Note: the PDK is modified. The flow below ran on IHP SG13G2 with a modified .lib file, in which the cells' delays, pin capacitances and power were randomly rescaled. The results are therefore not those of the original IHP SG13G2. The other PDK files (.lef, .gds, wire RC) are unchanged.

File: src/rtl/piso_serializer_pkg.sv
`default_nettype none
// ============================================================================
//  Module      : piso_pkg
//  Description : Shared types and helpers for the PISO serializer:
//                FSM state encoding and the bit-counter width function.
//  Revision    : 1.0 - initial release
// ============================================================================
package piso_pkg;

  // Serializer FSM states.
  typedef enum logic [0:0] {
    ST_IDLE  = 1'b0,
    ST_SHIFT = 1'b1
  } piso_state_e;

  // Bit-counter width: enough to index WIDTH bits, never less than one bit.
  function automatic int cnt_width(input int width);
    int w;
    w = $clog2(width);
    return (w < 1) ? 1 : w;
  endfunction

endpackage
`default_nettype wire

File: src/rtl/piso_serializer_if.sv
`default_nettype none
// ============================================================================
//  Module      : piso_serializer_if
//  Description : Load handshake and serial output bundle of the serializer.
//                master : parallel producer / serial consumer side
//                slave  : serializer side
//  Ports       : p_in, load_valid (producer -> serializer)
//                load_ready, s_out, s_valid, s_last, busy (serializer ->)
//  Revision    : 1.0 - initial release
// ============================================================================
interface piso_serializer_if #(
  parameter int WIDTH = 8
) ();

  logic [WIDTH-1:0] p_in;
  logic             load_valid;
  logic             load_ready;
  logic             s_out;
  logic             s_valid;
  logic             s_last;
  logic             busy;

  modport master (
    output p_in, load_valid,
    input  load_ready, s_out, s_valid, s_last, busy
  );

  modport slave (
    input  p_in, load_valid,
    output load_ready, s_out, s_valid, s_last, busy
  );

endinterface
`default_nettype wire

File: src/rtl/piso_serializer_hold_buffer.sv
`default_nettype none
// ============================================================================
//  Module      : piso_hold_buffer
//  Description : One-entry holding register for the next word while the
//                shifter is busy.
//  Ports       : clk_i, reset_i  clock / async active-high reset
//                push_i, data_i  write a word (only when ready_o)
//                pop_i           release the held word
//                data_o, full_o  held word and occupancy flag
//                ready_o         entry free (= !full_o)
//  Revision    : 1.0 - initial release
// ============================================================================
module piso_hold_buffer #(
  parameter int WIDTH = 8
) (
  input  wire logic             clk_i,
  input  wire logic             reset_i,
  input  wire logic             push_i,
  input  wire logic             pop_i,
  input  wire logic [WIDTH-1:0] data_i,
  output logic      [WIDTH-1:0] data_o,
  output logic                  full_o,
  output logic                  ready_o
);

  logic [WIDTH-1:0] data_q, data_d;
  logic             full_q, full_d;

  always_comb begin
    data_d = data_q;
    full_d = full_q;
    if (pop_i) begin
      full_d = 1'b0;
    end
    if (push_i) begin
      data_d = data_i;
      full_d = 1'b1;
    end
  end

  always_ff @(posedge clk_i or posedge reset_i) begin
    if (reset_i) begin
      data_q <= '0;
      full_q <= 1'b0;
    end else begin
      data_q <= data_d;
      full_q <= full_d;
    end
  end

  assign data_o  = data_q;
  assign full_o  = full_q;
  // Depends on the flag only, so there is no path from load_valid.
  assign ready_o = ~full_q;

endmodule
`default_nettype wire

File: src/rtl/piso_serializer.sv
`default_nettype none
// ============================================================================
//  Module      : piso_serializer
//  Description : Parallel-in / serial-out serializer with valid/ready load,
//                selectable bit order and a one-word hold buffer so that
//                back-to-back words stream without a gap.
//  Ports       : clk_i, reset_i  clock / async active-high reset
//                bus_if (slave)  p_in, load_valid, load_ready,
//                                s_out, s_valid, s_last, busy
//  Revision    : 1.0 - initial release
// ============================================================================
module piso_serializer
  import piso_pkg::*;
#(
  parameter int   WIDTH      = 8,
  parameter bit   MSB_FIRST  = 1'b1,
  parameter logic IDLE_LEVEL = 1'b0
) (
  input  wire logic         clk_i,
  input  wire logic         reset_i,
  piso_serializer_if.slave  bus_if
);

  localparam int             CW       = cnt_width(WIDTH);
  localparam logic [CW-1:0]  LAST_IDX = CW'(WIDTH - 1);

  piso_state_e       state_q;
  logic [WIDTH-1:0]  shreg_q;
  logic [CW-1:0]     cnt_q;
  logic              s_out_q;
  logic              s_valid_q;
  logic              s_last_q;

  logic              w_hold_full;
  logic              w_hold_ready;
  logic [WIDTH-1:0]  w_hold_data;
  logic              w_accept;
  logic              w_last_edge;
  logic              w_push;
  logic              w_pop;
  logic              w_load_direct;
  logic              w_start;
  logic [WIDTH-1:0]  w_start_word;
  logic [CW-1:0]     w_cnt_inc;

  // Bit number idx of the word in transmission order. The shifter is never
  // actually shifted; the counter selects the bit, so fill is irrelevant.
  function automatic logic pick_bit(input logic [WIDTH-1:0] word,
                                    input logic [CW-1:0]    idx);
    logic [WIDTH-1:0] shifted;
    if (MSB_FIRST) begin
      shifted = word << idx;
      return shifted[WIDTH-1];
    end else begin
      shifted = word >> idx;
      return shifted[0];
    end
  endfunction

  assign w_accept    = bus_if.load_valid & w_hold_ready;
  assign w_last_edge = (state_q == ST_SHIFT) & s_last_q;
  // Mid-word accepts park in the hold register.
  assign w_push      = w_accept & (state_q == ST_SHIFT) & ~s_last_q;
  // On the last-bit edge a held word has priority; it blocks new accepts anyway.
  assign w_pop       = w_last_edge & w_hold_full;
  assign w_load_direct = w_accept & ((state_q == ST_IDLE) | s_last_q);
  assign w_start     = w_pop | w_load_direct;
  assign w_start_word = w_pop ? w_hold_data : bus_if.p_in;
  assign w_cnt_inc   = cnt_q + CW'(1);

  piso_hold_buffer #(
    .WIDTH (WIDTH)
  ) u_hold (
    .clk_i   (clk_i),
    .reset_i (reset_i),
    .push_i  (w_push),
    .pop_i   (w_pop),
    .data_i  (bus_if.p_in),
    .data_o  (w_hold_data),
    .full_o  (w_hold_full),
    .ready_o (w_hold_ready)
  );

  always_ff @(posedge clk_i or posedge reset_i) begin
    if (reset_i) begin
      state_q   <= ST_IDLE;
      shreg_q   <= '0;
      cnt_q     <= '0;
      s_out_q   <= IDLE_LEVEL;
      s_valid_q <= 1'b0;
      s_last_q  <= 1'b0;
    end else if (w_start) begin
      // New word: present its first bit on this same edge.
      state_q   <= ST_SHIFT;
      shreg_q   <= w_start_word;
      cnt_q     <= '0;
      s_out_q   <= pick_bit(w_start_word, '0);
      s_valid_q <= 1'b1;
      s_last_q  <= 1'b0;
    end else if ((state_q == ST_SHIFT) && !s_last_q) begin
      cnt_q     <= w_cnt_inc;
      s_out_q   <= pick_bit(shreg_q, w_cnt_inc);
      s_last_q  <= (w_cnt_inc == LAST_IDX);
    end else begin
      state_q   <= ST_IDLE;
      s_out_q   <= IDLE_LEVEL;
      s_valid_q <= 1'b0;
      s_last_q  <= 1'b0;
    end
  end

  assign bus_if.load_ready = w_hold_ready;
  assign bus_if.s_out      = s_out_q;
  assign bus_if.s_valid    = s_valid_q;
  assign bus_if.s_last     = s_last_q;
  assign bus_if.busy       = (state_q == ST_SHIFT);

endmodule
`default_nettype wire
File: src/flat_wrapper.sv
// flat-port wrapper written by rule: the top's interface ports become plain ports
module piso_serializer_flat import piso_pkg::*;
#(
  parameter int   WIDTH      = 8,
  parameter bit   MSB_FIRST  = 1'b1,
  parameter logic IDLE_LEVEL = 1'b0
)
  (clk_i, reset_i, bus_if_p_in, bus_if_load_valid, bus_if_load_ready, bus_if_s_out, bus_if_s_valid, bus_if_s_last, bus_if_busy);
  piso_serializer_if #(.WIDTH(WIDTH)) bus_if_i ();
  input  wire logic clk_i;
  input  wire logic reset_i;
  input wire logic [$bits(bus_if_i.p_in)-1:0] bus_if_p_in;
  input wire logic [$bits(bus_if_i.load_valid)-1:0] bus_if_load_valid;
  output wire logic [$bits(bus_if_i.load_ready)-1:0] bus_if_load_ready;
  output wire logic [$bits(bus_if_i.s_out)-1:0] bus_if_s_out;
  output wire logic [$bits(bus_if_i.s_valid)-1:0] bus_if_s_valid;
  output wire logic [$bits(bus_if_i.s_last)-1:0] bus_if_s_last;
  output wire logic [$bits(bus_if_i.busy)-1:0] bus_if_busy;
  assign bus_if_i.p_in = bus_if_p_in;
  assign bus_if_i.load_valid = bus_if_load_valid;
  assign bus_if_load_ready = bus_if_i.load_ready;
  assign bus_if_s_out = bus_if_i.s_out;
  assign bus_if_s_valid = bus_if_i.s_valid;
  assign bus_if_s_last = bus_if_i.s_last;
  assign bus_if_busy = bus_if_i.busy;
  piso_serializer #(.WIDTH(WIDTH), .MSB_FIRST(MSB_FIRST), .IDLE_LEVEL(IDLE_LEVEL)) u_core (.clk_i(clk_i), .reset_i(reset_i), .bus_if(bus_if_i));
endmodule
File: config.mk
export PLATFORM = ihp-sg13g2
export DESIGN_NAME = piso_serializer_flat
export DESIGN_NICKNAME = d
export VERILOG_FILES = /design/src/rtl/piso_serializer_pkg.sv /design/src/rtl/piso_serializer_if.sv /design/src/rtl/piso_serializer_hold_buffer.sv /design/src/rtl/piso_serializer.sv /design/src/flat_wrapper.sv
export SDC_FILE = /design/constraint.sdc
export NUM_CORES = 1
export LEC_CHECK = 0
export ABC_AREA = 1
export BUFFER_PORTS_ARGS = -buffer_cell sg13g2_buf_2
export CELL_PAD_IN_SITES_DETAIL_PLACEMENT = 2
export CELL_PAD_IN_SITES_GLOBAL_PLACEMENT = 2
export CORE_ASPECT_RATIO = 0.8
export CORE_MARGIN = 24
export CORE_UTILIZATION = 33
export CTS_CLUSTER_DIAMETER = 150
export DETAILED_ROUTE_END_ITERATION = 10
export LIB_FILES = /design/modified/sg13g2_stdcell_typ_1p20V_25C.lib
export PLACE_DENSITY_LB_ADDON = 0.1
export REMOVE_ABC_BUFFERS = 1
export SLEW_MARGIN = 20
export SYNTH_ARGS = -nofsm -noshare
export SYNTH_HDL_FRONTEND = slang
export SYNTH_HIERARCHICAL = 1
export SYNTH_SLANG_ARGS = --single-unit
File: constraint.sdc
create_clock -name clk_i -period 0.8 [get_ports clk_i]
set_clock_uncertainty 0.2 [all_clocks]
set_input_delay 0.24 -clock clk_i [delete_from_list [all_inputs] [get_ports clk_i]]
set_output_delay 0.24 -clock clk_i [all_outputs]
set_load 0.05 [all_outputs]
File: ihp-sg13g2_excerpts/config.mk
# From ihp-sg13g2/config.mk (excerpt)
# A value set with ?= is a default, which the design's own settings replace.
export DONT_USE_CELLS += \
sg13g2_lgcp_1 \
sg13g2_sighold \
sg13g2_slgcp_1 \
sg13g2_dfrbp_2
export CORE_MARGIN ?= 17.5
export PLACE_DENSITY ?= 0.65
export MIN_ROUTING_LAYER    ?= Metal2
export MAX_ROUTING_LAYER    ?= Metal5
File: ihp-sg13g2_excerpts/tech.lef
# From ihp-sg13g2/lef/sg13g2_tech.lef (excerpt)
LAYER Metal1
  TYPE ROUTING ;
  DIRECTION HORIZONTAL ;
  PITCH 0.42 ;
  WIDTH 0.16 ;
END Metal1
LAYER Metal2
  TYPE ROUTING ;
  DIRECTION VERTICAL ;
  PITCH 0.48 ;
  WIDTH 0.20 ;
END Metal2
LAYER Metal3
  TYPE ROUTING ;
  DIRECTION HORIZONTAL ;
  PITCH 0.42 ;
  WIDTH 0.20 ;
END Metal3
LAYER Metal4
  TYPE ROUTING ;
  DIRECTION VERTICAL ;
  PITCH 0.48 ;
  WIDTH 0.20 ;
END Metal4
LAYER Metal5
  TYPE ROUTING ;
  DIRECTION HORIZONTAL ;
  PITCH 0.42 ;
  WIDTH 0.20 ;
END Metal5
# From ihp-sg13g2/lef/sg13g2_stdcell.lef (excerpt)
SITE CoreSite
  CLASS CORE ;
  SIZE 0.48 BY 3.78 ;
END CoreSite
File: ihp-sg13g2_excerpts/setRC.tcl
# From ihp-sg13g2/setRC.tcl (excerpt)
# Resistance in kohm and capacitance in pF, per um of wire. Final timing uses extracted values instead.
set_layer_rc -layer Metal2 -resistance 2.53519E-03 -capacitance 1.69121E-04
set_layer_rc -layer Metal3 -resistance 1.54329E-03 -capacitance 1.82832E-04
set_layer_rc -layer Metal4 -resistance 6.31424E-04 -capacitance 1.66454E-04
set_layer_rc -layer Metal5 -resistance 6.84051E-04 -capacitance 8.57431E-05
set_wire_rc -signal -resistance 2.07259E-03 -capacitance 1.73072E-04
set_wire_rc -clock -resistance 2.48603E-03 -capacitance 1.44812E-04
File: ihp-sg13g2_excerpts/modified/cells.lib
/* modified .lib (not the original values) */
/* An excerpt, not the whole library; the values are the modified ones that the flow read. Cells:
   for some kinds of gate, the type with the most instances after synthesis of run 1. Some cells of
   the worst setup path after layout of run 1 are included. Delay tables are given for some arcs of
   that path, cut to the rows and columns near its slews and loads. Further tables are examples,
   with their first few index points only. Everything else is left out. */
/* /design/modified/sg13g2_stdcell_typ_1p20V_25C.lib (modified) */
library (sg13g2_stdcell_typ_1p20V_25C) {
  delay_model : table_lookup;
  capacitive_load_unit (1,pf);
  leakage_power_unit : "1pW";
  time_unit : "1ns";
  voltage_unit : "1V";
  nom_voltage : 1.2;
  power_lut_template (POWER_7x7ds1) {
    variable_1 : input_transition_time;
    variable_2 : total_output_net_capacitance;
  }
  lu_table_template (TIMING_DELAY_7x7ds1) {
    variable_1 : input_net_transition;
    variable_2 : total_output_net_capacitance;
  }
  power_lut_template (passive_POWER_7x1ds1) {
    variable_1 : input_transition_time;
  }
  cell (sg13g2_and2_1) {
    area : 9.072;
    cell_leakage_power : 163.756;
    pin (X) {
      direction : "output";
      function : "(A*B)";
      max_capacitance : 0.3;
      timing () {
        related_pin : "A";
        timing_sense : positive_unate;
        timing_type : combinational;
        cell_rise (TIMING_DELAY_7x7ds1) {
          index_1 ("0.0186, 0.0966");
          index_2 ("0.001, 0.0234");
          values ( \
            "0.051712, 0.105364", \
            "0.07682, 0.131231" \
          );
        }
      }
    }
    pin (A) {
      direction : "input";
      capacitance : 0.00269511;
    }
    pin (B) {
      direction : "input";
      capacitance : 0.00268829;
    }
  }
  cell (sg13g2_buf_16) {
    area : 45.36;
    pin (X) {
      direction : "output";
      function : "A";
      max_capacitance : 4.8;
      timing () {
        related_pin : "A";
        timing_sense : positive_unate;
        timing_type : combinational;
        cell_fall (TIMING_DELAY_7x7ds1) {
          index_1 ("0.0186, 0.0966, 0.174");
          index_2 ("0.001, 0.3744");
          values ( \
            "0.0776412, 0.159359", \
            "0.123193, 0.206502", \
            "0.153438, 0.239258" \
          );
        }
      }
    }
    pin (A) {
      direction : "input";
      capacitance : 0.0161974;
    }
  }
  cell (sg13g2_buf_8) {
    area : 23.5872;
    cell_leakage_power : 1371.53;
    pin (X) {
      direction : "output";
      function : "A";
      max_capacitance : 2.4;
      timing () {
        related_pin : "A";
        timing_sense : positive_unate;
        timing_type : combinational;
        cell_fall (TIMING_DELAY_7x7ds1) {
          index_1 ("0.0186, 0.0966, 0.174");
          index_2 ("0.001, 0.1872, 0.312");
          values ( \
            "0.0775402, 0.158158, 0.202091", \
            "0.123244, 0.20535, 0.249357", \
            "0.153673, 0.23844, 0.282466" \
          );
        }
      }
    }
    pin (A) {
      direction : "input";
      capacitance : 0.00813749;
    }
  }
  cell (sg13g2_dfrbpq_1) {
    area : 48.9888;
    cell_leakage_power : 847.457;
    pin (Q) {
      direction : "output";
      function : "IQ";
      max_capacitance : 0.3;
    }
    pin (CLK) {
      direction : "input";
      capacitance : 0.00299125;
      internal_power () {
        rise_power (passive_POWER_7x1ds1) {
          index_1 ("0.0186, 0.0966, 0.174");
          values ( \
            "0.00629668, 0.00607648, 0.00609153" \
          );
        }
      }
    }
    pin (D) {
      direction : "input";
      capacitance : 0.00153319;
    }
    pin (RESET_B) {
      direction : "input";
      capacitance : 0.00549359;
    }
    ff (IQ,IQN) {
      clear : "RESET_B'";
      clocked_on : "CLK";
      next_state : "D";
    }
  }
  cell (sg13g2_dfrbpq_2) {
    area : 50.8032;
    pin (Q) {
      direction : "output";
      function : "IQ";
      max_capacitance : 0.6;
      timing () {
        related_pin : "CLK";
        timing_sense : non_unate;
        timing_type : rising_edge;
        cell_rise (TIMING_DELAY_7x7ds1) {
          index_1 ("0.0186, 0.0966");
          index_2 ("0.001, 0.0468, 0.078");
          values ( \
            "0.128959, 0.184219, 0.217759", \
            "0.157872, 0.213124, 0.246639" \
          );
        }
      }
    }
    pin (CLK) {
      direction : "input";
      capacitance : 0.00300138;
    }
    pin (D) {
      direction : "input";
      capacitance : 0.00153714;
    }
    pin (RESET_B) {
      direction : "input";
      capacitance : 0.00554118;
    }
    ff (IQ,IQN) {
      clear : "RESET_B'";
      clocked_on : "CLK";
      next_state : "D";
    }
  }
  cell (sg13g2_inv_1) {
    area : 5.4432;
    cell_leakage_power : 86.9444;
    pin (Y) {
      direction : "output";
      function : "!(A)";
      max_capacitance : 0.3;
    }
    pin (A) {
      direction : "input";
      capacitance : 0.00361299;
    }
  }
  cell (sg13g2_inv_4) {
    area : 10.8864;
    pin (Y) {
      direction : "output";
      function : "!(A)";
      max_capacitance : 1.2;
      timing () {
        related_pin : "A";
        timing_sense : negative_unate;
        timing_type : combinational;
        cell_fall (TIMING_DELAY_7x7ds1) {
          index_1 ("0.0186, 0.0966");
          index_2 ("0.001, 0.0936");
          values ( \
            "0.0123611, 0.0548069", \
            "0.024305, 0.0894345" \
          );
        }
      }
    }
    pin (A) {
      direction : "input";
      capacitance : 0.0141386;
    }
  }
  cell (sg13g2_nand2_1) {
    area : 7.2576;
    cell_leakage_power : 147.055;
    pin (Y) {
      direction : "output";
      function : "!(A*B)";
      max_capacitance : 0.3;
      timing () {
        related_pin : "A";
        timing_sense : negative_unate;
        timing_type : combinational;
        cell_rise (TIMING_DELAY_7x7ds1) {
          index_1 ("0.0186, 0.0966, 0.174");
          index_2 ("0.001, 0.0234");
          values ( \
            "0.0188559, 0.072094", \
            "0.0362756, 0.107496", \
            "0.0449688, 0.135546" \
          );
        }
      }
      internal_power () {
        related_pin : "B";
        rise_power (POWER_7x7ds1) {
          index_1 ("0.0186, 0.0966");
          index_2 ("0.001, 0.0234, 0.039");
          values ( \
            "0.00187979, 0.00202197, 0.00199818", \
            "0.00173278, 0.00189078, 0.00189579" \
          );
        }
      }
    }
    pin (A) {
      direction : "input";
      capacitance : 0.00265506;
    }
    pin (B) {
      direction : "input";
      capacitance : 0.00273987;
    }
  }
  cell (sg13g2_nor2_1) {
    area : 7.2576;
    cell_leakage_power : 164.189;
    pin (Y) {
      direction : "output";
      function : "!(A+B)";
      max_capacitance : 0.3;
      timing () {
        related_pin : "A";
        timing_sense : negative_unate;
        timing_type : combinational;
        cell_rise (TIMING_DELAY_7x7ds1) {
          index_1 ("0.0186, 0.0966");
          index_2 ("0.001, 0.0234, 0.039");
          values ( \
            "0.0322999, 0.133146, 0.202276", \
            "0.0505202, 0.157111, 0.226473" \
          );
        }
      }
      internal_power () {
        related_pin : "B";
        rise_power (POWER_7x7ds1) {
          index_1 ("0.0186, 0.0966");
          index_2 ("0.001, 0.0234, 0.039");
          values ( \
            "0.00133116, 0.00158014, 0.00158163", \
            "0.00128145, 0.00142919, 0.00145036" \
          );
        }
      }
    }
    pin (A) {
      direction : "input";
      capacitance : 0.00304068;
    }
    pin (B) {
      direction : "input";
      capacitance : 0.00291906;
    }
  }
  cell (sg13g2_o21ai_1) {
    area : 9.072;
    cell_leakage_power : 112.71;
    pin (Y) {
      direction : "output";
      function : "!((A1+A2)*B1)";
      max_capacitance : 0.3;
      timing () {
        related_pin : "A1";
        timing_sense : negative_unate;
        timing_type : combinational;
        cell_rise (TIMING_DELAY_7x7ds1) {
          index_1 ("0.0186, 0.0966");
          index_2 ("0.001, 0.0234");
          values ( \
            "0.0648363, 0.216918", \
            "0.0924879, 0.248351" \
          );
        }
      }
    }
    pin (A1) {
      direction : "input";
      capacitance : 0.0028321;
    }
    pin (A2) {
      direction : "input";
      capacitance : 0.0028061;
    }
    pin (B1) {
      direction : "input";
      capacitance : 0.00269609;
    }
  }
}
(results with the modified .lib)
# Cells and area after synthesis of run 1, for the excerpt's cell types
# synth_cells_by_type
cell,count,area_um2
nand2_1,31,225.0
dfrbpq_1,23,1126.7
nor2_1,21,152.4
inv_1,11,59.9
o21ai_1,5,45.4
buf_8,2,47.2
inv_4,2,21.8
buf_16,1,45.4
and2_1,1,9.1
other types (7),52,517.1
total,149,2249.9

# Slew, load and delay along the final worst setup path of run 1
# Loads are pin plus wire capacitance. Wire resistance can move a delay away from a plain table lookup.
# layout_launch
kind,reg2out
launch_clock_arrival_ns,0.2414
# layout_path_arcs
cell,pins,edges,wire_delay_in_ns,in_slew_ns,fanout,load_cap_pF,cell_delay_ns
dfrbpq_2,CLK -> Q,rise -> rise,0.0000,0.0575,2,0.0182,0.1640
inv_4,A -> Y,rise -> fall,0.0001,0.0381,2,0.0189,0.0245
buf_8,A -> X,fall -> fall,0.0003,0.0175,1,0.0167,0.0837
buf_16,A -> X,fall -> fall,0.0001,0.0266,1,0.0536,0.0935
# layout_capture
arrival_ns,0.6088
required_time_ns,0.3600
path_slack_ns,-0.2488

(results with the modified .lib)
==> results of run 1 <==
## tightest hold or removal path: stages
cell and delay, ns:
buf_2 0.08, nand2_2 0.03, nand2_2 0.03
## registers in the layout, summed over array words and instances (netlist names)
name,cells
u_core/bus_if.s_last,1
u_core/bus_if.s_out,1
u_core/shreg_q,8
u_core/cnt_q,3
u_core/u_hold/full_o,1
u_core/bus_if.busy,1
u_core/u_hold/data_o,8
## Yosys cell counts
| library cell | number | area (um2) |
|---|---|---|
| nand2_1 | 31 | 225 |
| dfrbpq_1 | 23 | 1130 |
| nor2_1 | 21 | 152 |
| nand2_2 | 20 | 218 |
| nor2b_1 | 15 | 136 |
| inv_1 | 11 | 59.9 |
| nor3_1 | 8 | 72.6 |
| nand3_1 | 6 | 54.4 |
| o21ai_1 | 5 | 45.4 |
| buf_8 | 2 | 47.2 |
| inv_4 | 2 | 21.8 |
| and2_1 | 1 | 9.07 |
| buf_1 | 1 | 7.26 |
| buf_16 | 1 | 45.4 |
| inv_8 | 1 | 18.1 |
| nor2_2 | 1 | 10.9 |
## cells by family after synthesis
logic type	Yosys count	synth area share (%)
AND/OR/NAND/NOR	103	39.0
flip-flops	23	50.1
buffers and inverters	18	8.87
AO/OA/AOI/OAI	5	2.02
## stage by stage
step | TNS, ns | std cells
global route | -6.95 | 198
detailed placement | -4.97 | 187
floorplan | -6.47 | 145
CTS | -4.42 | 198
global placement | -4.49 | 187
finish | -4.94 | 198
## cell usage in the layout (no fill, tap or decap), types with 4 or more instances in the layout
master	instances
nor2b_1	15
buf_8	17
nand2_1	23
nor3_1	7
nor2_1	20
buf_4	6
inv_4	4
nand2_2	28
inv_1	9
dfrbpq_1	20
o21ai_1	5
buf_2	12
nand3_1	6
buf_1	17
## worst paths after layout
path,end,slack (ns),depth (start not counted)
max,bus_if_load_ready,-0.25,3
min,u_core/u_hold/data_o[0],-0.05,3
max reg2reg,u_core/shreg_q[2],-0.23,8
min reg2reg,u_core/u_hold/data_o[2],0.03,2
max in group asynchronous,u_core/shreg_q[1],0.22,3
min in group asynchronous,u_core/u_hold/full_o,0.02,2
## power groups by stage
stage          logic [mW]  clock network (mW)  registers, mW
2_1_floorplan       0.890                   0           1.60
5_1_grt              2.25               0.546           1.61
3_3_place_gp         1.51                   0           1.55
3_5_place_dp         1.59                   0           1.56
6_report             2.03               0.484           1.56
4_1_cts              1.99               0.501           1.57
## timing repair
item                                   in CTS  in global routing
pin swaps                                   6                  3
setup endpoints to repair                  27                 28
setup buffers                               5                  0
endpoints found under the hold margin       7                  8
resized for setup                          36                  4
## final cells by class
class                      count  area [um2]
timing repair buffer          47         679
clock buffer                   6        87.1
sequential                    23        1130
multi-input combinational    108         963
inverter                      14         111
fill                         413        3300
## metal layers
| layer | GRT usage, % | up-vias | wire length [um] |
|---|---|---|---|
| Metal3 | 6.42 | 0 | 2110 |
| Metal4 | 0 | 0 | 0 |
| Metal2 | 10.4 | 465 | 2700 |
| Metal5 | 0 | - | 0 |
| Metal1 | - | 574 | - |
==> impl_metrics.env, run 1 <==
export IMPL_die_h_um=122
export IMPL_worstMarginPinSlew_ns=0.109
export IMPL_layout_min_cycle_time_ns=1.05
export IMPL_crit_chain="inv_4 -> buf_8 -> buf_16"
export IMPL_critPathBufInv=3
export IMPL_setup_viol=28
export IMPL_cp_slowest_cell="dfrbpq_2"
export IMPL_finish_instance_area_um2=2970
export IMPL_synthCells=149
export IMPL_switchingPower_mw=1.62
export IMPL_end_kind="output pin"
export IMPL_post_dp_cell_area_um2=2600
export IMPL_wire_per_inst_um=24.3
export IMPL_final_max_slew_viol_count=0
export IMPL_cts_tree="done"
export IMPL_power_density_nw_per_um2=1370
export IMPL_holdCritStartpoint="bus_if_p_in[0]"
export IMPL_ys_seq_area_share_pct=50.1
export IMPL_synth_distinct_cells=16
export IMPL_power_internal_mw=2.46
export IMPL_worst_slack_ns=-0.249
export IMPL_fin_crit_sh_pct=131
export IMPL_sw_frac_of_total_pct=39.7
export IMPL_p_total_mw=4.07
export IMPL_core_um2=6270
export IMPL_violations="hold timing, setup timing"
export IMPL_ioPinCount=16
export IMPL_maxSlewHeadroom_pct=95.6
export IMPL_drc=0
export IMPL_firstDrtPassIters=4
export IMPL_syn2layout_area_growth_pct=32.1
export IMPL_worstSetupStartpointType="flip-flop"
export IMPL_port_buffers=15
export IMPL_first_global_vias=1201
export IMPL_cp_required_ns=0.36
export IMPL_die_w_um=140
export IMPL_antenna_found_initial=0
export IMPL_clkPwrFrac_pct=11.9
export IMPL_power_frac_seq_pct=38.4
export IMPL_leakage_nw=247
export IMPL_grt_pass1_wl_mm=7.57
export IMPL_clk_pin_slew_ns=0.06
export IMPL_combPwrFrac_pct=49.7
export IMPL_taps=0
export IMPL_antennaDiodeCount=0
export IMPL_start_util_pct=35.9
export IMPL_worstSkewPairLatency_ns=0.24
export IMPL_final_hold_violation_count=7
export IMPL_fin_hold_ws_ns=-0.0468
export IMPL_grt_usage_pct=4.08
export IMPL_regToRegStartpoint="u_core/u_hold/full_o"
export IMPL_via_per_inst=5.25
export IMPL_dp_hpwl_mm=3.75
export IMPL_worstPathArrival_ns=0.61
export IMPL_fin_util_pct=47.4
export IMPL_drive_gt1_share_pct=37.9
export IMPL_numClockSinks=23
export IMPL_fmax_ghz=0.953
export IMPL_ys_seq_elements=23
export IMPL_pre_cts_slack_ns=-0.262
export IMPL_numCtsBuffers=5
export IMPL_overflow=0
export IMPL_ant_nets=0
export IMPL_gp_congestion=0.488
export IMPL_critPathTopFamily="buffers and inverters"
export IMPL_rsz0062_at_grt="true"
export IMPL_critPathMaxFanout=2
export IMPL_drt_wl_total_mm=4.81
export IMPL_min_path_type="input pin to flip-flop"
export IMPL_cts_buffer_depth=2
export IMPL_drt_iter0_drc=20
export IMPL_nets=210
export IMPL_max_vdd_ir_drop_mv=8.73
export IMPL_grt_max_degree=9
export IMPL_crit_type="flip-flop to output pin"
export IMPL_vias=1039
export IMPL_worst_path_largest_cell_delay_ns=0.16
export IMPL_synth_area_per_cell_um2=15.1
export IMPL_max_cap_violations=0
export IMPL_die_area_um2=17100
export IMPL_std_cell_rows=18
export IMPL_drv_fanout=0
export IMPL_yosys_warnings=5
export IMPL_cts_htree_levels=2
export IMPL_startpoint="u_core/u_hold/full_o"
export IMPL_syn_cell_area_um2=2250
export IMPL_status="finished, violations left"
export IMPL_cts_root_buffer="buf_4"
Power figures use the tool's default switching activity.
==> run 2, diff against run 1 <==
--- a/config.mk
+++ b/config.mk
@@ -10,7 +10,6 @@
 export CELL_PAD_IN_SITES_DETAIL_PLACEMENT = 2
 export CELL_PAD_IN_SITES_GLOBAL_PLACEMENT = 2
 export CORE_ASPECT_RATIO = 0.8
-export CORE_MARGIN = 24
 export CORE_UTILIZATION = 33
 export CTS_CLUSTER_DIAMETER = 150
 export DETAILED_ROUTE_END_ITERATION = 10
(results with the modified .lib)
==> impl_metrics.env, run 2 (synthesized netlist as in run 1, its figures left out) <==
export IMPL_cts_htree_levels=2
export IMPL_firstDrtPassIters=4
export IMPL_power_density_nw_per_um2=1350
export IMPL_overflow=0
export IMPL_routedLengthmetal2_mm=2.95
export IMPL_max_vdd_ir_drop_mv=15.3
export IMPL_antennaDiodeCount=0
export IMPL_fin_hold_ws_ns=-0.0426
export IMPL_fin_tns_setup_ns=-4.31
export IMPL_critPathMaxFanout=2
export IMPL_cts_tree="done"
export IMPL_min_path_type="input pin to flip-flop"
export IMPL_worstMarginPinSlew_ns=0.100
export IMPL_nets=214
export IMPL_leakage_nw=264
export IMPL_ioPinCount=16
export IMPL_drc=0
export IMPL_routed_wl_metal3_mm=2.03
export IMPL_p_total_mw=4.07
export IMPL_setup_viol=28
export IMPL_antenna_found_initial=0
export IMPL_max_cap_violations=0
export IMPL_critPathTopFamily="buffers and inverters"
export IMPL_final_max_slew_viol_count=0
export IMPL_first_global_vias=1254
export IMPL_port_buffers=15
export IMPL_numClockSinks=23
export IMPL_grt_pass1_wl_mm=8.11
export IMPL_gp_congestion=0.456
export IMPL_grt_usage_pct=5.39
export IMPL_worst_path_largest_cell_delay_ns=0.16
export IMPL_end_kind="output pin"
export IMPL_core_um2=6580
export IMPL_final_cell_mix="26 x nand2_1, 25 x nand2_2, 20 x nor2_1, 19 x dfrbpq_1, 18 x buf_1"
export IMPL_crit_type="flip-flop to output pin"
export IMPL_status="finished, violations left"
export IMPL_drt_wl_total_mm=4.99
export IMPL_final_common_cell="nand2_1"
export IMPL_fin_crit_sh_pct=132
export IMPL_r2r_cells=8
export IMPL_hold_depth=3
export IMPL_worstSetupStartpointType="flip-flop"
export IMPL_ant_nets=0
export IMPL_rsz0062_at_grt="true"
export IMPL_taps=0
export IMPL_fmax_ghz=0.944
export IMPL_cp_required_ns=0.36
export IMPL_die_h_um=109
export IMPL_fillers=436
export IMPL_cts_buffer_depth=2
export IMPL_worstSkewPairLatency_ns=0.25
export IMPL_numCtsBuffers=5
export IMPL_drv_fanout=0
export IMPL_maxSlewHeadroom_pct=96.0
export IMPL_die_w_um=127
export IMPL_violations="hold timing, setup timing"
export IMPL_grt_max_degree=9
export IMPL_worstPathArrival_ns=0.62
export IMPL_critPathBufInv=3
export IMPL_clk_pin_slew_ns=0.06
export IMPL_std_cell_rows=19
export IMPL_drive_gt1_share_pct=38.6
export IMPL_wire_per_inst_um=24.7
export IMPL_cts_root_buffer="buf_4"
export IMPL_die_area_um2=13900
export IMPL_final_hold_violation_count=6
export IMPL_pre_cts_slack_ns=-0.255
export IMPL_cp_depth=3
export IMPL_crit_chain="inv_2 -> buf_8 -> buf_16"
export IMPL_dr_wl_metal4_um=2
export IMPL_dp_hpwl_mm=3.65
export IMPL_via_per_inst=5.35
export IMPL_drt_iter0_drc=28
export IMPL_cp_slowest_cell="dfrbpq_2"
export IMPL_syn2layout_area_growth_pct=33.7
export IMPL_worst_slack_ns=-0.259
export IMPL_start_util_pct=34.2
export IMPL_layout_min_cycle_time_ns=1.06
export IMPL_vias=1080
-- run 2: cell types whose count changed in the layout (fill, tap and decap cells not counted), sizes merged --
cell,before,now
buf,53,57
-- run 2: worst paths after layout --
kind	from	endpoint	slack [ns]
max	u_core/u_hold/full_o	bus_if_load_ready	-0.26
min	bus_if_p_in[2]	u_core/u_hold/data_o[2]	-0.04
max reg2reg	u_core/u_hold/full_o	u_core/shreg_q[5]	-0.20
min reg2reg	u_core/u_hold/data_o[3]	u_core/u_hold/data_o[3]	0.03
max in group asynchronous	reset_i	u_core/u_hold/data_o[3]	0.22
min in group asynchronous	reset_i	u_core/u_hold/full_o	0.03
-- run 2: area by class of cell --
type                            instances  area, um2  area share (%)
Timing Repair Buffer                   51        719            23.9
Clock buffer                            6       87.1            2.90
Sequential cell                        23       1130            37.7
Multi-Input combinational cell        108        967            32.1
Inverter                               14        102            3.38
-- run 2: timing repair --
item | 4_1_cts | 5_1_grt
setup endpoints to repair | 28 | 28
gates cloned | 0 | 0
gates resized for setup | 33 | 9
pin swaps | 12 | 4
setup buffers | 6 | 1
hold endpoints to repair | 6 | 6
-- run 2: metal layers --
metal	GRT usage, %	vias up	share of wire [%]
Metal5	0	-	0
Metal4	0	0	0.040
Metal3	7.92	4	41
Metal2	14.3	494	59
Metal1	-	582	-
-- run 2: worst min-delay path: stages --
cell     delay [ns]
buf_2          0.08
nand2_2        0.03
nand2_2        0.03
-- run 2: power breakdown --
| part | internal (mW) | switching [mW] |
|---|---|---|
| logic | 0.925 | 1.08 |
| registers | 1.32 | 0.252 |
| clock network | 0.212 | 0.281 |
-- run 2: through the flow --
| stage | utilization [%] | std cells | hold slack, ns | instance area [um2] |
|---|---|---|---|---|
| 3_3_place_gp | 39.5 | 189 | 0.0103 | 2600 |
| 6_report | 45.7 | 202 | -0.0426 | 3010 |
| 3_5_place_dp | 39.5 | 189 | 0.0148 | 2600 |
| 5_1_grt | 45.7 | 202 | -0.0575 | 3010 |
| 4_1_cts | 44.8 | 201 | -0.0530 | 2950 |
| 2_1_floorplan | - | 145 | 0.00389 | 2150 |
==> run 3, diff against run 2 <==
--- a/config.mk
+++ b/config.mk
@@ -5,12 +5,11 @@
 export SDC_FILE = /design/constraint.sdc
 export NUM_CORES = 1
 export LEC_CHECK = 0
-export ABC_AREA = 1
 export BUFFER_PORTS_ARGS = -buffer_cell sg13g2_buf_2
 export CELL_PAD_IN_SITES_DETAIL_PLACEMENT = 2
 export CELL_PAD_IN_SITES_GLOBAL_PLACEMENT = 2
 export CORE_ASPECT_RATIO = 0.8
-export CORE_UTILIZATION = 33
+export CORE_UTILIZATION = 36
 export CTS_CLUSTER_DIAMETER = 150
 export DETAILED_ROUTE_END_ITERATION = 10
 export LIB_FILES = /design/modified/sg13g2_stdcell_typ_1p20V_25C.lib
(results with the modified .lib)
==> impl_metrics.env, run 3 <==
export IMPL_std_cell_rows=17
export IMPL_cts_htree_levels=2
export IMPL_synth_area_per_cell_um2=22.6
export IMPL_min_path_type="input pin to flip-flop"
export IMPL_synth_area_top_cells="dfrbpq_1 57%, mux2_1 23%, inv_1 2.5%, buf_16 2.3%, o21ai_1 2.3%"
export IMPL_setup_viol=28
export IMPL_gp_congestion=0.453
export IMPL_layout_min_cycle_time_ns=1.10
export IMPL_die_w_um=118
export IMPL_cts_buffer_depth=2
export IMPL_critPathMaxFanout=8
export IMPL_taps=0
export IMPL_ant_nets=0
export IMPL_ys_seq_area_share_pct=56.8
export IMPL_numCtsBuffers=5
export IMPL_port_buffers=15
export IMPL_drive_gt1_share_pct=31.4
export IMPL_final_hold_violation_count=7
export IMPL_drc=0
export IMPL_power_density_nw_per_um2=511
export IMPL_drt_wl_total_mm=4.13
export IMPL_maxSlewHeadroom_pct=91.6
export IMPL_antennaDiodeCount=0
export IMPL_fin_crit_sh_pct=137
export IMPL_cp_required_ns=0.75
export IMPL_max_vdd_ir_drop_mv=5.62
export IMPL_dp_hpwl_mm=2.90
export IMPL_p_total_mw=1.40
export IMPL_worstSetupStartpointType="flip-flop"
export IMPL_die_h_um=101
export IMPL_final_common_cell="mux2_1"
export IMPL_firstDrtPassIters=4
export IMPL_fmax_ghz=0.912
export IMPL_synth_distinct_cells=20
export IMPL_end_kind="flip-flop"
export IMPL_max_cap_violations=0
export IMPL_fin_util_pct=51.8
export IMPL_rsz0062_at_grt="true"
export IMPL_leakage_nw=201
export IMPL_worstMarginPinSlew_ns=0.210
export IMPL_nets=149
export IMPL_crit_type="flip-flop to flip-flop"
export IMPL_numClockSinks=23
export IMPL_cts_root_buffer="buf_4"
export IMPL_grt_max_degree=9
export IMPL_synth_top_area_share_pct=56.8
export IMPL_final_cell_mix="25 x mux2_1, 20 x dfrbpq_1, 19 x buf_1, 13 x buf_8, 11 x buf_2"
export IMPL_grt_usage_pct=4.84
export IMPL_vias=791
export IMPL_grt_pass1_wl_mm=6.15
export IMPL_syn2layout_area_growth_pct=38.5
export IMPL_worst_slack_ns=-0.297
export IMPL_antenna_found_initial=0
export IMPL_violations="hold timing, setup timing"
export IMPL_synth_commonest_cells="25 x mux2_1, 23 x dfrbpq_1, 9 x inv_1"
export IMPL_synth_top_cell_by_area="dfrbpq_1"
export IMPL_final_max_slew_viol_count=0
export IMPL_synth_flop_cell="dfrbpq_1"
export IMPL_ioPinCount=16
export IMPL_ys_seq_elements=23
export IMPL_status="finished, violations left"
export IMPL_via_per_inst=5.77
export IMPL_worstPathArrival_ns=1.05
export IMPL_worstSkewPairLatency_ns=0.24
export IMPL_dp_cells=126
export IMPL_instances_no_fill=137
export IMPL_fin_hold_ws_ns=-0.00845
export IMPL_die_area_um2=12000
export IMPL_core_um2=5310
export IMPL_overflow=0
export IMPL_synthCells=88
export IMPL_drv_fanout=0
export IMPL_cts_tree="done"
export IMPL_pre_cts_slack_ns=-0.361
export IMPL_syn_cell_area_um2=1980
export IMPL_wire_per_inst_um=30.1
export IMPL_hold_depth=2
export IMPL_clk_pin_slew_ns=0.06
export IMPL_yosys_warnings=5
export IMPL_start_util_pct=37.4
export IMPL_drt_iter0_drc=23
export IMPL_first_global_vias=878
export IMPL_r2r_cells=5
export IMPL_post_synth_top_count_cell="mux2_1"
run 3: changes by cell type in the layout (fill, tap and decap cells not counted), moves of 3 or more:
cell	before	now
nand2_2	25	1
mux2_1	0	25
nand2_1	26	5
buf_2	14	11
nor3_1	6	0
buf_16	1	4
buf_8	17	13
nor2_1	20	0
nor2b_1	13	2
nand3_1	6	1
run 3: path summary, 6_finish.rpt:
check	startpoint	end	slack, ns
worst max register to register	u_core/u_hold/full_o	u_core/shreg_q[2]	-0.30
worst min register to register	u_core/shreg_q[6]	u_core/shreg_q[6]	0.05
min in group asynchronous	reset_i	u_core/u_hold/full_o	0.13
max in group asynchronous	reset_i	u_core/shreg_q[4]	0.23
worst min-delay path	bus_if_p_in[7]	u_core/u_hold/data_o[7]	-0.008
worst max-delay path	u_core/u_hold/full_o	u_core/shreg_q[2]	-0.30
run 3: power breakdown:
part	internal (mW)	switching, mW
Clock	0.212	0.265
Combinational	0.0270	0.0331
Sequential	0.868	0
run 3: what timing repair did:
| item | CTS | global route |
|---|---|---|
| endpoints found under the hold margin | 7 | 7 |
| endpoints found under the setup margin | 28 | 28 |
| setup buffers | 3 | 3 |
| pin swaps | 5 | 6 |
| gates cloned | 0 | 0 |
| resized for setup | 29 | 8 |
run 3: layout make-up:
type	count	area (um2)
inverters	10	61.7
fillers	312	2560
clock buffers	6	87.1
multi-input cells	51	742
flip-flops and latches	23	1130
repair buffers	47	726
run 3: metal layers:
metal | share of wire [%] | track usage [%] | vias up | wire (um)
Metal2 | 59 | 13.0 | 370 | 2430
Metal5 | 0 | 0 | - | 0
Metal1 | - | - | 417 | -
Metal3 | 41 | 7.05 | 4 | 1690
Metal4 | 0.19 | 0 | 0 | 8
run 3: stage by stage:
| stage | TNS (ns) | instance area [um2] |
|---|---|---|
| 6_report | -6.16 | 2750 |
| 5_1_grt | -7.61 | 2750 |
| 4_1_cts | -6.40 | 2670 |
| 3_5_place_dp | -7.07 | 2330 |
| 3_3_place_gp | -6.02 | 2330 |
| 2_1_floorplan | -9.54 | 1910 |
run 3: cell families (layout without fill, tap and decap cells):
group | Yosys count | after routing | share of synthesized area [%]
flip-flops | 23 | 23 | 56.8
buffers and inverters | 14 | 63 | 6.67
multiplexers | 26 | 26 | 24.8
XOR/XNOR | 1 | 1 | 0.731
AO/OA/AOI/OAI | 9 | 9 | 4.75
AND/OR/NAND/NOR | 15 | 15 | 6.31
run 3: critical path: stages (launching register included):
cell and delay, ns:
dfrbpq_2 0.18, buf_1 0.09, nand2_1 0.04, a22oi_1 0.17, buf_8 0.18, mux2_1 0.15
